==> src/rtl/heap_pkg.sv <==
// Shared definitions for the top-K min-heap front end.
// Holds default widths, the key helpers and the controller state encoding.
package heap_pkg;

  localparam int DATA_W     = 32;
  localparam int KEY_W      = 16;
  localparam int LEVELS_DEF = 5;
  localparam logic [DATA_W-1:0] INIT_DATA_DEF = '0;

  typedef logic [DATA_W-1:0] item_t;
  typedef logic [KEY_W-1:0]  key_t;

  typedef enum logic [2:0] {
    ST_UNINIT,
    ST_INIT_PULSE,
    ST_INIT_WAIT,
    ST_RUN,
    ST_WAIT_ROOT,
    ST_DRAIN
  } state_t;

  function automatic key_t key_of(input item_t item);
    return item[KEY_W-1:0];
  endfunction

  // Unsigned compare; ties are not "greater", so equal keys are dropped.
  function automatic logic key_gt(input key_t a, input key_t b);
    return a > b;
  endfunction

endpackage

==> src/rtl/heap_cnt_sat.sv <==
// Saturating up-counter with synchronous clear.
// Holds at all-ones instead of wrapping.
module heap_cnt_sat #(
  parameter int WIDTH = 16
) (
  input  logic             clk,
  input  logic             rst,
  input  logic             clr,
  input  logic             inc,
  output logic [WIDTH-1:0] cnt
);

  always_ff @(posedge clk) begin
    if (rst || clr) begin
      cnt <= '0;
    end else if (inc && (cnt != '1)) begin
      cnt <= cnt + 1'b1;
    end
  end

endmodule

==> src/rtl/heap_insert_ctrl.sv <==
// Front-end sequencer for the pipelined top-K min-heap: init, filter against
// the shadow root, replace-root issue into level 0, and frame drain.
//
// state       | meaning
// ------------+------------------------------------------------------------
// UNINIT      | after reset, heap contents undefined; waiting for init_req
// INIT_PULSE  | one-cycle heap_init to all levels; root and counters cleared
// INIT_WAIT   | waiting out the deepest level's init sweep
// RUN         | accepting candidates; drops one per cycle, inserts go out
// WAIT_ROOT   | replace-root issued; capturing level-0 root write-back
// DRAIN       | last item seen; waiting for the swap ripple, then done
module heap_insert_ctrl
  import heap_pkg::*;
#(
  parameter int DATA_WIDTH = DATA_W,
  parameter int KEY_WIDTH  = KEY_W,
  parameter int LEVELS     = LEVELS_DEF,
  parameter int ADDR_WIDTH = 5,
  parameter int CNT_WIDTH  = 16,
  parameter logic [DATA_WIDTH-1:0] INIT_DATA = '0
) (
  input  logic                  clk,
  input  logic                  rst,
  input  logic                  init_req,
  input  logic                  in_valid,
  output logic                  in_ready,
  input  logic [DATA_WIDTH-1:0] in_data,
  input  logic                  in_last,
  output logic                  heap_init,
  output logic                  heap_update,
  output logic [ADDR_WIDTH-1:0] heap_addr,
  output logic                  heap_branch,
  output logic [DATA_WIDTH-1:0] heap_data,
  input  logic                  root_we,
  input  logic [DATA_WIDTH-1:0] root_data,
  output logic [DATA_WIDTH-1:0] root,
  output logic [CNT_WIDTH-1:0]  acc_cnt,
  output logic [CNT_WIDTH-1:0]  drop_cnt,
  output logic                  busy,
  output logic                  done
);

  localparam int INIT_CYC  = (1 << (LEVELS - 1)) + 1;
  localparam int DRAIN_CYC = 2 * LEVELS + 2;
  localparam int TMR_MAX   = (INIT_CYC > DRAIN_CYC) ? INIT_CYC : DRAIN_CYC;
  localparam int TMR_W     = $clog2(TMR_MAX + 1);
  localparam logic [TMR_W-1:0] INIT_LOAD  = TMR_W'(INIT_CYC);
  localparam logic [TMR_W-1:0] DRAIN_LOAD = TMR_W'(DRAIN_CYC);

  state_t           state_q, state_nx;
  logic [TMR_W-1:0] tmr_q, tmr_nx;
  logic             pend_q, pend_nx;
  logic             last_q, last_nx;
  logic             acc_inc, drop_inc, upd_nx, done_nx;
  logic             hs, cand_gt, tmr_one, init_now;

  assign hs       = in_valid && in_ready;
  assign cand_gt  = key_gt(key_t'(in_data[KEY_WIDTH-1:0]), key_t'(root[KEY_WIDTH-1:0]));
  assign tmr_one  = (tmr_q == TMR_W'(1));
  assign init_now = pend_q || init_req;

  assign heap_addr   = '0;
  assign heap_branch = 1'b0;

  always_comb begin
    state_nx = state_q;
    tmr_nx   = tmr_q;
    pend_nx  = pend_q;
    last_nx  = last_q;
    acc_inc  = 1'b0;
    drop_inc = 1'b0;
    upd_nx   = 1'b0;
    done_nx  = 1'b0;
    case (state_q)
      ST_UNINIT: begin
        if (init_req) state_nx = ST_INIT_PULSE;
      end
      ST_INIT_PULSE: begin
        tmr_nx   = INIT_LOAD;
        state_nx = ST_INIT_WAIT;
      end
      ST_INIT_WAIT: begin
        tmr_nx = tmr_q - TMR_W'(1);
        if (tmr_one) state_nx = init_now ? ST_INIT_PULSE : ST_RUN;
      end
      ST_RUN: begin
        if (init_req) begin
          state_nx = ST_INIT_PULSE;
        end else if (hs) begin
          if (cand_gt) begin
            upd_nx   = 1'b1;
            acc_inc  = 1'b1;
            last_nx  = in_last;
            state_nx = ST_WAIT_ROOT;
          end else begin
            drop_inc = 1'b1;
            if (in_last) begin
              tmr_nx   = DRAIN_LOAD;
              state_nx = ST_DRAIN;
            end
          end
        end
      end
      ST_WAIT_ROOT: begin
        // Level 0 always writes the root back this cycle, so one cycle is enough.
        if (last_q) begin
          tmr_nx   = DRAIN_LOAD;
          state_nx = ST_DRAIN;
        end else begin
          state_nx = init_now ? ST_INIT_PULSE : ST_RUN;
        end
      end
      ST_DRAIN: begin
        tmr_nx = tmr_q - TMR_W'(1);
        if (tmr_one) begin
          done_nx  = 1'b1;
          state_nx = init_now ? ST_INIT_PULSE : ST_RUN;
        end
      end
      default: state_nx = ST_UNINIT;
    endcase
    if (init_req && (state_q inside {ST_INIT_WAIT, ST_WAIT_ROOT, ST_DRAIN})) pend_nx = 1'b1;
    if (state_nx == ST_INIT_PULSE) pend_nx = 1'b0;
  end

  always_ff @(posedge clk) begin
    if (rst) begin
      state_q     <= ST_UNINIT;
      tmr_q       <= '0;
      pend_q      <= 1'b0;
      last_q      <= 1'b0;
      in_ready    <= 1'b0;
      busy        <= 1'b1;
      heap_init   <= 1'b0;
      heap_update <= 1'b0;
      heap_data   <= '0;
      root        <= INIT_DATA;
      done        <= 1'b0;
    end else begin
      state_q     <= state_nx;
      tmr_q       <= tmr_nx;
      pend_q      <= pend_nx;
      last_q      <= last_nx;
      in_ready    <= (state_nx == ST_RUN);
      busy        <= (state_nx != ST_RUN);
      heap_init   <= (state_nx == ST_INIT_PULSE);
      heap_update <= upd_nx;
      done        <= done_nx;
      if (upd_nx) heap_data <= in_data;
      if (state_q == ST_INIT_PULSE) begin
        root <= INIT_DATA;
      end else if (root_we) begin
        root <= root_data;
      end
    end
  end

  heap_cnt_sat #(.WIDTH(CNT_WIDTH)) u_acc_cnt (
    .clk (clk),
    .rst (rst),
    .clr (state_q == ST_INIT_PULSE),
    .inc (acc_inc),
    .cnt (acc_cnt)
  );

  heap_cnt_sat #(.WIDTH(CNT_WIDTH)) u_drop_cnt (
    .clk (clk),
    .rst (rst),
    .clr (state_q == ST_INIT_PULSE),
    .inc (drop_inc),
    .cnt (drop_cnt)
  );

endmodule
==> config.mk <==
export PLATFORM = ihp-sg13g2
export DESIGN_NAME = heap_insert_ctrl
export DESIGN_NICKNAME = d
export VERILOG_FILES = /design/src/rtl/heap_pkg.sv /design/src/rtl/heap_cnt_sat.sv /design/src/rtl/heap_insert_ctrl.sv
export SDC_FILE = /design/constraint.sdc
export NUM_CORES = 1
export LEC_CHECK = 0
export BUFFER_PORTS_ARGS = -buffer_cell sg13g2_buf_4
export CELL_PAD_IN_SITES_DETAIL_PLACEMENT = 0
export CELL_PAD_IN_SITES_GLOBAL_PLACEMENT = 1
export CORE_MARGIN = 35
export CORE_UTILIZATION = 33
export DETAILED_ROUTE_END_ITERATION = 8
export PLACE_DENSITY_LB_ADDON = 0.3
export SLEW_MARGIN = 10
export SYNTH_ARGS = -nofsm -noshare
export SYNTH_HDL_FRONTEND = slang
export SYNTH_HIERARCHICAL = 1
export SYNTH_SLANG_ARGS = --single-unit
==> constraint.sdc <==
create_clock -name clk -period 1.6 [get_ports clk]
set_input_delay 0.08 -clock clk [delete_from_list [all_inputs] [get_ports clk]]
set_output_delay 0.08 -clock clk [all_outputs]
set_load 0.03 [all_outputs]
==> metrics.md, run 1 <==
| Metric | Value |
|---|---|
| Type of origin of the critical path | flip-flop |
| Max cap viols | 0 |
| Failing checks | max-fanout violations, negative setup slack |
| Fin crit period | 1.81 ns |
| WL Metal2 | roughly 16 mm |
| Final wirelength | slightly below 30 mm |
| HP Class | in2reg |
| CTS Buf Count | 17 |
| Synth warn | 5 |
| Clk_skew | about 0.018 ns |
| Top FF cell, synth | dfrbpq_1 |
| First-pass GRT wire length | between 40 and 50 mm |
| Number of placement rows | 46 |
| Core area | about 31000 sq um |
| Hold path endpoint | heap_data[2] |
| Nature of the critical path endpoint | flip-flop |
| DR pass1 iterations | 4 |
| Final Net Count | 1209 |
| Worst Setup Path Type | reg2reg |
| Tap cell count | 0 |
| Num Clock Sinks | ~110 |
| RSZ-0062 raised after global routing | yes |
| RR Endpoint | u_drop_cnt/cnt[5] |
| R2r setup slk | -0.21 ns |
| Pleak | approximately 990 nW |
| Hold depth | 4 |
| Sequential share of the synthesized area | about half |
| Final setup margin | -0.210 ns |
| HPWL after DPL | 22.7 mm |
| Worst slew margin | 86.3% |
| Yosys cell types | 39 |
| Top-Level Pins | 177 |
| Hold slack final | ~0.022 ns |
| DR WL/cell | 25.1 um |
| CTS tree | done |
| Max Freq | around 550 MHz |
| Metal4 wire length | approximately 370 um |
| Synth top area cells | dfrbpq_1 (52%), a21oi_1 (8.6%), nor2_1 (4.8%) |
| PortBufs | between 150 and 200 |
| Final Hold Violating Endpoints | 0 |
| Initial core utilization | 34.0% |
| CTS Root Buffer Type | buf_8 |
| Synth top area share | 51.6% |
| Filler Cell Count | 1715 |
| Clock latency on the worst-skew pair | between 0.3 and 0.4 ns |
| Synthesized area | ~11000 sq um |
| Initial antenna violation count | 0 |
| Buffer depth of the longest clock path | 2 |
| #FFs+latches synth | approximately 110 |
| P per Cell Area | 409 nW/um^2 |
| DR iter-0 viols | ~280 |
| Die Area | approximately 62000 sq um |
| DR vias | slightly below 6000 |
| Worst VDD drop | roughly 0.003 V |
| Worst EP arrival | approximately 2.0 ns |
| Via density | a little over 5 |
| Least-Margin Pin Slew | about 0.34 ns |
| Final Power | 0.00716 W |
| Status | finished with violations |
| Die W | about 250 um |
| Final setup vio count | 68 |
| Worst-case reg-to-reg path depth | 12 |
| Reg-to-Reg Start | root[14] |
| Gr ovfl total | 0 |
| Share of cells above drive strength 1 | between 20% and 30% |
| Max-fanout violation count | 1 |
| Largest net degree at the start of global routing | 17 |
| Mean Syn Cell Area | between 15 and 20 sq um |
| Slew Viols, Final | 0 |
| Data required time of the worst path | approximately 1.8 ns |
| Hold_sp | in_data[2] |
| DR DRC count | 0 |
| Antenna diodes | 0 |
| H-tree depth | 4 |
| Fin crit share | 113% |
| CP max FO | 4 |
| Worst-path clk slew | approximately 0.030 ns |
| Leading area contributor after synthesis | dfrbpq_1 |
| Area delta synth->final | 66.1% |
| Antenna viol nets, final | 0 |
| Routed Metal3 length | roughly 13 mm |
| Gpl congestion | between 0.5 and 0.6 |
| Commonest non-fill, non-tap cell in the layout | buf_4 |
| Vias in the first global route | 6131 |
| Most frequent cells in the layout | buf_4 (170), buf_1 (121), tiehi (111), dfrbpq_1 (101), a21oi_1 (80) |
| Die Span Y | around 250 um |
| Synth Instances | 660 |
| GRT Util Overall | ~6.1% |
==> what timing repair did <==
action | CTS | global route
endpoints found under the hold margin | 55 | 8
hold buffers | 57 | 8
endpoints found under the setup margin | 66 | 78
setup buffers | 18 | 13
resized for setup | 70 | 64
pin swaps | 60 | 31
==> worst max-delay path, stage by stage (launching register included) <==
cell and delay [ns]:
dfrbpq_2 0.18, xnor2_1 0.10, o21ai_1 0.08, nor3_2 0.07
buf_1 0.07, a221oi_1 0.27, nand2_2 0.12, nor2_2 0.09
buf_2 0.12, and4_2 0.23, and3_1 0.17, nor2b_2 0.12
a21oi_2 0.06
==> state kept, by name, summed over array words and instances (netlist names) <==
register and cells:
u_acc_cnt/cnt 16, heap_data 32, heap_init 1, heap_update 1
in_ready 1, done 1, pend_q 1, last_q 1
state_q 3, busy 1, root 32, tmr_q 5
u_drop_cnt/cnt 16
==> where the power goes <==
| part | internal, W | total [W] | switching [W] |
|---|---|---|---|
| clock network | 0.00160 | 0.00243 | 0.000833 |
| registers | 0.00387 | 0.00391 | 0.0000394 |
| logic | 0.000422 | 0.000820 | 0.000398 |
==> how the worst max path moves through the flow <==
| stage | from | to | slack [ns] |
|---|---|---|---|
| after floorplan | root[13] | u_acc_cnt/cnt[14] | -0.17 |
| after global placement | root[4] | u_drop_cnt/cnt[14] | -0.23 |
| after detailed placement | root[9] | heap_data[8] | -0.31 |
| after CTS | root[13] | u_acc_cnt/cnt[13] | -0.25 |
| after global routing | root[14] | u_drop_cnt/cnt[11] | -0.40 |
| final | root[14] | u_drop_cnt/cnt[5] | -0.21 |
==> layout make-up <==
| class | instances | area, sq um | share of cell area, % |
|---|---|---|---|
| inverters | 25 | 140 | 0.798 |
| flip-flops and latches | 111 | 5460 | 31.1 |
| tie cells | 117 | 849 | 4.85 |
| clock buffers | 31 | 851 | 4.86 |
| repair buffers | 383 | 5340 | 30.5 |
| multi-input cells | 484 | 4880 | 27.9 |
| clock inverters | 1 | 5.44 | 0.0311 |
==> Yosys cell counts (3+ instances only) <==
cell      count
a21o_1        3
a21oi_1     100
a221oi_1      4
and2_1       14
and3_1        6
and4_1       10
buf_1        25
buf_4         5
buf_8         4
dfrbpq_1    111
inv_1        25
mux2_1        6
nand2_1      61
nand2b_1     44
nand3_1      12
nand3b_1      3
nand4_1      17
nor2_1       70
nor2b_1      39
nor3_1       23
nor4_1        3
nor4_2        6
o21ai_1      29
or2_1         5
or3_1         5
or4_1         3
tiehi         3
xnor2_1       3
xor2_1        7
==> cells by family after synthesis <==
family	synth area share, %
multiplexers	1.03
AO/OA/AOI/OAI	12.4
flip-flops	51.6
other	0.275
XOR/XNOR	1.38
buffers and inverters	4.77
AND/OR/NAND/NOR	28.6
==> per-layer routing <==
metal / share of wire, % / up-vias / global-route usage (%)
Metal1: - / 3182 / -
Metal2: 55 / 2638 / 15.3
Metal3: 43 / 56 / 9.73
Metal4: 1.3 / 0 / 0
Metal5: 0 / - / 0
==> metrics by stage <==
stage / cell area, sq um / std cells / worst slack (ns) / utilization, % / TNS (ns)
after floorplan: 11400 / 773 / -0.167 / - / -2.06
after global placement: 14500 / 1032 / -0.227 / 46.7 / -8.17
after detailed placement: 14500 / 1033 / -0.314 / 46.8 / -11.80
after CTS: 17000 / 1140 / -0.245 / 54.7 / -10.99
after global routing: 17500 / 1152 / -0.396 / 56.4 / -22.89
final: 17500 / 1152 / -0.210 / 56.4 / -8.38
Power figures use the tool's default switching activity.
==> run 2, diff against run 1 <==
--- a/config.mk
+++ b/config.mk
@@ -6,8 +6,9 @@
 export NUM_CORES = 1
 export LEC_CHECK = 0
 export BUFFER_PORTS_ARGS = -buffer_cell sg13g2_buf_4
-export CELL_PAD_IN_SITES_DETAIL_PLACEMENT = 0
+export CELL_PAD_IN_SITES_DETAIL_PLACEMENT = 1
 export CELL_PAD_IN_SITES_GLOBAL_PLACEMENT = 1
+export CORE_ASPECT_RATIO = 0.75
 export CORE_MARGIN = 35
 export CORE_UTILIZATION = 33
 export DETAILED_ROUTE_END_ITERATION = 8
==> run 2 against run 1 <==
- the run still ends with max-fanout violations, negative setup slack unresolved
- routed wire length is 9.7% higher
- clock skew down 0.013 ns
- clock-buffer cell count did not move
- sequential power hardly changed
- sequential share of layout area is 1.2 points higher
- setup slack lost 0.12 ns
- global-route usage rose by 0.57 points
- core utilization shrank 2.2 points
- register-to-register slack lost 0.12 ns
- via count grew 0.56%
- clock power about the same
- largest power group unchanged
==> metrics.md, run 2 (synthesis results as in run 1) <==
| Metric | Value |
|---|---|
| Status | finished with violations |
| Failing checks | max-fanout violations, negative setup slack |
| Vias in the first global route | 6491 (+5.9%) |
| Setup_tns | -9.75 ns (-1.37 ns) |
| Tap cell count | 0 (unchanged) |
| DR iter-0 viols | 232 (-18%) |
| P per Cell Area | 425 nW/um^2 (+4.0%) |
| GRT Util Overall | 6.70% (+0.57 points) |
| Max cap viols | 0 (unchanged) |
| Largest regs | heap_data: 32 flops, root: 32 flops |
| Clk_skew | 0.00425 ns (-0.0134 ns) |
| Highest routed layer | Metal4 |
| Core area | 31100 sq um (+0.28%) |
| Data required time of the worst path | 1.77 ns (-0.02 ns) |
| Die W | 276 um (+11%) |
| HP Class | in2reg |
| Max Freq | 518 MHz (-6.3%) |
| Largest net degree at the start of global routing | 17 (unchanged) |
| P_int | 0.00587 W (-0.32%) |
| Worst VDD drop | 0.00892 V (+190%) |
| Number of placement rows | 40 (-13%) |
| Final Power | 0.00718 W (+0.29%) |
| Critical path startpoint | root[5] |
| Slew Viols, Final | 0 (unchanged) |
| Fin crit share | 121% (+7.6 points) |
| First-pass GRT wire length | 47.5 mm (+10%) |
| Final Hold Violating Endpoints | 0 (unchanged) |
| Sw frac | 18.2% (+0.50 points) |
| Final Net Count | 1183 (-2.2%) |
| DR pass1 iterations | 4 (unchanged) |
| Reg-to-Reg Start | root[5] |
| Final wirelength | 31.8 mm (+9.7%) |
| PortBufs | 170 (unchanged) |
| Worst slew margin | 86.7% (+0.41 points) |
| Filler Cell Count | 2115 (+23%) |
| Die Area | 62100 sq um (+0.42%) |
| Die Span Y | 225 um (-9.6%) |
| CTS Root Buffer Type | buf_8 |
| Pleak | 912 nW (-7.9%) |
| DR WL/cell | 28.2 um (+12%) |
| CTS Buf Count | 17 (unchanged) |
| Gate power share | 11.3% (-0.2 points) |
| HPWL after DPL | 24.8 mm (+9.4%) |
| Clock latency on the worst-skew pair | 0.30 ns (about the same) |
| Metal4 wire length | 252 um (-31%) |
| Max-fanout violation count | 1 (unchanged) |
| Least-Margin Pin Slew | 0.333 ns (-0.0104 ns) |
| CP max FO | 4 (unchanged) |
| Top-Level Pins | 177 (unchanged) |
| Final setup vio count | 64 (-5.9%) |
| Hold_sp | in_data[1] |
| Most frequent cells in the layout | buf_4 (173), tiehi (111), buf_1 (109), dfrbpq_1 (100), a21oi_1 (88) |
| Antenna diodes | 0 (unchanged) |
| Sequential power share | 54.5% (about the same) |
| CTS tree | done |
| H-tree depth | 4 (unchanged) |
| Fin crit period | 1.93 ns (+0.121 ns) |
| Final setup margin | -0.331 ns (-0.121 ns) |
| DR DRC count | 0 (unchanged) |
| Worst EP arrival | 2.10 ns (+0.10 ns) |
| DR vias | 5909 (+0.56%) |
| Dpl cells | 1022 (-1.1%) |
| RSZ-0062 raised after global routing | yes |
| Share of cells above drive strength 1 | 25.8% (-2.2 points) |
| Worst Setup Path Type | reg2reg |
| Area delta synth->final | 60.2% |
| Gr ovfl total | 0 (unchanged) |
| Worst-path clk slew | 0.03 ns (about the same) |
| WL Metal2 | 18.3 mm (+14%) |
| Initial antenna violation count | 0 (unchanged) |
| Buffer depth of the longest clock path | 2 (unchanged) |
| Type of origin of the critical path | flip-flop |
| Gpl congestion | 0.541 (-0.99%) |
| Clock group share of total power | 34.2% (+0.2 points) |
| Num Clock Sinks | 111 (unchanged) |
| Initial core utilization | 33.9% (-0.095 points) |
| Via density | 5.25 (+2.9%) |
| Setup WS pre-CTS | -0.370 ns (-0.0563 ns) |
| Antenna viol nets, final | 0 (unchanged) |
| Non-Filler Instances | 1126 (-2.3%) |
| Commonest non-fill, non-tap cell in the layout | buf_4 |
| Psw | 0.00131 W (+3.1%) |
| Nature of the critical path endpoint | flip-flop |
| Routed Metal3 length | 13.2 mm (+5.5%) |
[run 2: changes by cell type in the layout (fill, tap and decap cells not counted), moves of 6 or more]
cell,delta
nand2_2,-11
a21oi_2,-8
buf_16,-6
buf_1,-12
a21oi_1,+8
nand2_1,+11
dlygate4sd3_1,-7
[run 2: path summary, 6_finish.rpt]
path	end	slack (ns)	cells past startpoint
setup reg to reg	u_drop_cnt/cnt[5]	-0.33	13
setup / recovery	u_drop_cnt/cnt[5]	-0.33	13
hold reg to reg	heap_data[16]	0.30	2
hold / removal	heap_data[1]	0.03	4
[run 2: timing repair]
| item | CTS | global route |
|---|---|---|
| endpoints found under the setup margin | 70 | 76 |
| gates resized for setup | 65 | 20 |
| pin swaps | 63 | 13 |
| endpoints found under the hold margin | 55 | 0 |
| setup buffers | 14 | 4 |
| hold buffers | 58 | 0 |
[run 2: stage by stage]
stage	area, sq um	utilization (%)	hold slack [ns]
global route	16900	54.3	0.0164
detailed placement	14400	46.3	0.243
CTS	16800	54.0	0.00395
finish	16900	54.3	0.0259
global placement	14400	46.3	0.242
floorplan	11400	-	0.149
[run 2: cell type report]
class                   instances  area (sq um)  share of cell area [%]
flip-flops and latches        111          5460                    32.3
repair buffers                357          4830                    28.6
multi-input cells             484          4760                    28.2
clock buffers                  31           851                    5.04
tie cells                     117           849                    5.03
inverters                      25           138                   0.816
clock inverters                 1          5.44                  0.0322
[run 2: worst max-delay path: stages (launching register included)]
cell and delay (ns):
dfrbpq_2 0.19, xor2_1 0.11, nor4_2 0.20, buf_1 0.11, nand4_1 0.14, nand4_1 0.09
a21o_2 0.11, nand2_2 0.06, nor2_2 0.07, buf_2 0.11, and4_1 0.22, and3_2 0.18
nor2b_2 0.12, a21oi_1 0.08
[run 2: power groups by stage]
stage / Sequential [W] / Combinational [W] / Clock (W)
floorplan: 0.00399 / 0.000330 / 0
global placement: 0.00395 / 0.000680 / 0
detailed placement: 0.00395 / 0.000687 / 0
CTS: 0.00391 / 0.000793 / 0.00252
global route: 0.00392 / 0.000891 / 0.00261
finish: 0.00391 / 0.000811 / 0.00246
[run 2: metal layers]
| layer | track usage (%) | vias up |
|---|---|---|
| Metal1 | - | 3141 |
| Metal3 | 10.4 | 50 |
| Metal2 | 17.0 | 2718 |
| Metal4 | 0.0815 | 0 |
| Metal5 | 0 | - |
==> run 3, diff against run 2 <==
--- a/config.mk
+++ b/config.mk
@@ -5,13 +5,13 @@
 export SDC_FILE = /design/constraint.sdc
 export NUM_CORES = 1
 export LEC_CHECK = 0
-export BUFFER_PORTS_ARGS = -buffer_cell sg13g2_buf_4
 export CELL_PAD_IN_SITES_DETAIL_PLACEMENT = 1
 export CELL_PAD_IN_SITES_GLOBAL_PLACEMENT = 1
 export CORE_ASPECT_RATIO = 0.75
 export CORE_MARGIN = 35
 export CORE_UTILIZATION = 33
 export DETAILED_ROUTE_END_ITERATION = 8
+export DONT_BUFFER_PORTS = 1
 export PLACE_DENSITY_LB_ADDON = 0.3
 export SLEW_MARGIN = 10
 export SYNTH_ARGS = -nofsm -noshare
==> run 3 against run 2 <==
- the flow still finishes with violations (max-fanout violations, negative setup slack)
- sequential cell count stayed put
- sequential share of layout area increased by 2.1 points
- via count decreased by 1.5%
- hold slack worse by 0.0072 ns
- clock skew is 0.0049 ns higher
- total power down 1.1%
- clock-buffer cell count is the same
- final area down 6.1%
- setup slack better by 0.069 ns
- global-route usage increased by 0.22 points
- largest cell class unchanged
- largest power group unchanged
==> metrics.md, run 3 (synthesis results as in run 1) <==
| Metric | Value |
|---|---|
| Status | finished with violations |
| Failing checks | max-fanout violations, negative setup slack |
| Fin crit share | 116% (-4.3 points) |
| Max Freq | 537 MHz (+3.7%) |
| Commonest non-fill, non-tap cell in the layout | buf_1 |
| WP buf/inv | 3 (+1) |
| CTS tree | done |
| Worst-case reg-to-reg path depth | 14 (+1) |
| Via density | 5.62 (+7.0%) |
| Final Hold Violating Endpoints | 0 (unchanged) |
| HPWL after DPL | 24.4 mm (-1.6%) |
| CP peak stage delay | 0.23 ns (about the same) |
| Clk_skew | 0.00910 ns (+0.00486 ns) |
| Final wirelength | 34.3 mm (+8.0%) |
| Worst Setup Path Type | reg2reg |
| Core area | 31100 sq um (unchanged) |
| Worst EP arrival | 2.04 ns (-0.06 ns) |
| CP max FO | 3 (-1) |
| Filler Cell Count | 2104 (-0.52%) |
| Initial core utilization | 33.9% (unchanged) |
| Share of cells above drive strength 1 | 16.6% (-9.2 points) |
| Design Area, Final | 15900 sq um (-6.1%) |
| Antenna viol nets, final | 0 (unchanged) |
| First-pass GRT wire length | 48.5 mm (+2.3%) |
| Clock latency on the worst-skew pair | 0.31 ns (about the same) |
| Final Net Count | 1094 (-7.5%) |
| Die Span Y | 225 um (unchanged) |
| Worst VDD drop | 0.00642 V (-28%) |
| Final Power | 0.00710 W (-1.1%) |
| Num Clock Sinks | 111 (unchanged) |
| Largest net degree at the start of global routing | 65 (+48) |
| Least-Margin Pin Slew | 0.415 ns (+0.0815 ns) |
| Vias in the first global route | 5993 (-7.7%) |
| Data required time of the worst path | 1.78 ns (about the same) |
| Max-fanout violation count | 1 (unchanged) |
| Worst slew margin | 83.5% (-3.3 points) |
| CTS Buf Count | 17 (unchanged) |
| CP max stage cell | and4_1 |
| Post-DP Area | 12000 sq um (-17%) |
| CP Depth | 14 (+1) |
| Setup_tns | -7.82 ns (+1.92 ns) |
| Gpl congestion | 0.548 (+1.3%) |
| Hold depth | 3 (-1) |
| CP Cell Sequence | xor2_1, nor4_2, buf_2, nand4_1, nand4_1, a21o_2, nand2_2, nor2_2, nand4_1, buf_2, buf_4, nor3_2, and4_1, nor3_2 |
| DR DRC count | 0 (unchanged) |
| Nature of the critical path endpoint | flip-flop |
| DR pass1 iterations | 4 (unchanged) |
| PortBufs | 0 (-100%) |
| Buffer depth of the longest clock path | 2 (unchanged) |
| Most frequent cells in the layout | buf_1 (138), tiehi (111), dfrbpq_1 (100), dlygate4sd3_1 (100), a21oi_1 (75) |
| Antenna diodes | 0 (unchanged) |
| HP Class | in2reg |
| Largest regs | heap_data: 32 flops, root: 32 flops |
| Fin crit period | 1.86 ns (-0.0695 ns) |
| Final core occ | 50.9% (-3.3 points) |
| Gr ovfl total | 0 (unchanged) |
| P per Cell Area | 448 nW/um^2 (+5.3%) |
| Initial antenna violation count | 0 (unchanged) |
| Worst-path clk slew | 0.03 ns (about the same) |
| Final setup vio count | 65 (+1.6%) |
| Final setup margin | -0.261 ns (+0.0695 ns) |
| Die W | 276 um (unchanged) |
| Number of placement rows | 40 (unchanged) |
| Tap cell count | 0 (unchanged) |
| RSZ-0062 raised after global routing | yes |
| Area delta synth->final | 50.4% |
| Die Area | 62100 sq um (unchanged) |
| GRT Util Overall | 6.92% (+0.22 points) |
| CP top delay family | simple AND/OR/NAND/NOR gates |
| Pleak | 972 nW (+6.5%) |
| Max cap viols | 0 (unchanged) |
| DR iter-0 viols | 313 (+35%) |
| Type of origin of the critical path | flip-flop |
| H-tree depth | 4 (unchanged) |
| DR vias | 5823 (-1.5%) |
| Top-Level Pins | 177 (unchanged) |
| Crit-path most repeated cell | nand4_1 |
| Slew Viols, Final | 0 (unchanged) |
| CTS Root Buffer Type | buf_8 |
| DR WL/cell | 33.1 um (+17%) |
run 3: final timing paths:
check,startpoint,slack [ns],to
max,root[4],-0.26,u_drop_cnt/cnt[12]
min,rst,0.02,u_acc_cnt/cnt[5]
max reg2reg,root[4],-0.26,u_drop_cnt/cnt[12]
min reg2reg,pend_q,0.31,pend_q
run 3: metal layers:
| metal | share of wire (%) | track usage [%] | routed length, um |
|---|---|---|---|
| Metal2 | 59 | 18.3 | 20200 |
| Metal3 | 39 | 10.0 | 13500 |
| Metal4 | 1.7 | 0.170 | 596 |
| Metal5 | 0 | 0 | 0 |
run 3: worst register-to-register path: stages, from the launching register on:
cell and delay (ns):
dfrbpq_2 0.20, xor2_1 0.11, nor4_2 0.14, buf_2 0.12, nand4_1 0.13, nand4_1 0.07
a21o_2 0.11, nand2_2 0.07, nor2_2 0.08, nand4_1 0.11, buf_2 0.12, buf_4 0.08
nor3_2 0.14, and4_1 0.23, nor3_2 0.04
run 3: what timing repair did:
action / 4_1_cts / 5_1_grt
resized for setup: 95 / 59
endpoints found under the hold margin: 74 / 0
setup buffers: 22 / 22
endpoints found under the setup margin: 75 / 76
pin swaps: 58 / 23
hold buffers: 100 / 0
run 3: where the power goes:
part,total (W),switching [W],internal (W)
Clock,0.00246,0.000857,0.00160
Sequential,0.00395,0.0000759,0.00387
Combinational,0.000697,0.000357,0.000340
run 3: area by class of cell:
type	instances	area (sq um)	area share [%]
tie cells	117	849	5.35
inverters	25	142	0.892
multi-input cells	484	4960	31.3
repair buffers	268	3600	22.7
flip-flops and latches	111	5460	34.4
clock buffers	31	851	5.37
clock inverters	1	5.44	0.0343
run 3: per-stage QoR:
| step | setup WS (ns) | std cells | hold WS (ns) |
|---|---|---|---|
| floorplan | -0.167 | 773 | 0.149 |
| detailed placement | -0.482 | 861 | 0.189 |
| finish | -0.261 | 1037 | 0.0187 |
| CTS | -0.310 | 1014 | 0.00202 |
| global route | -0.481 | 1037 | 0.0442 |
| global placement | -0.380 | 861 | 0.181 |
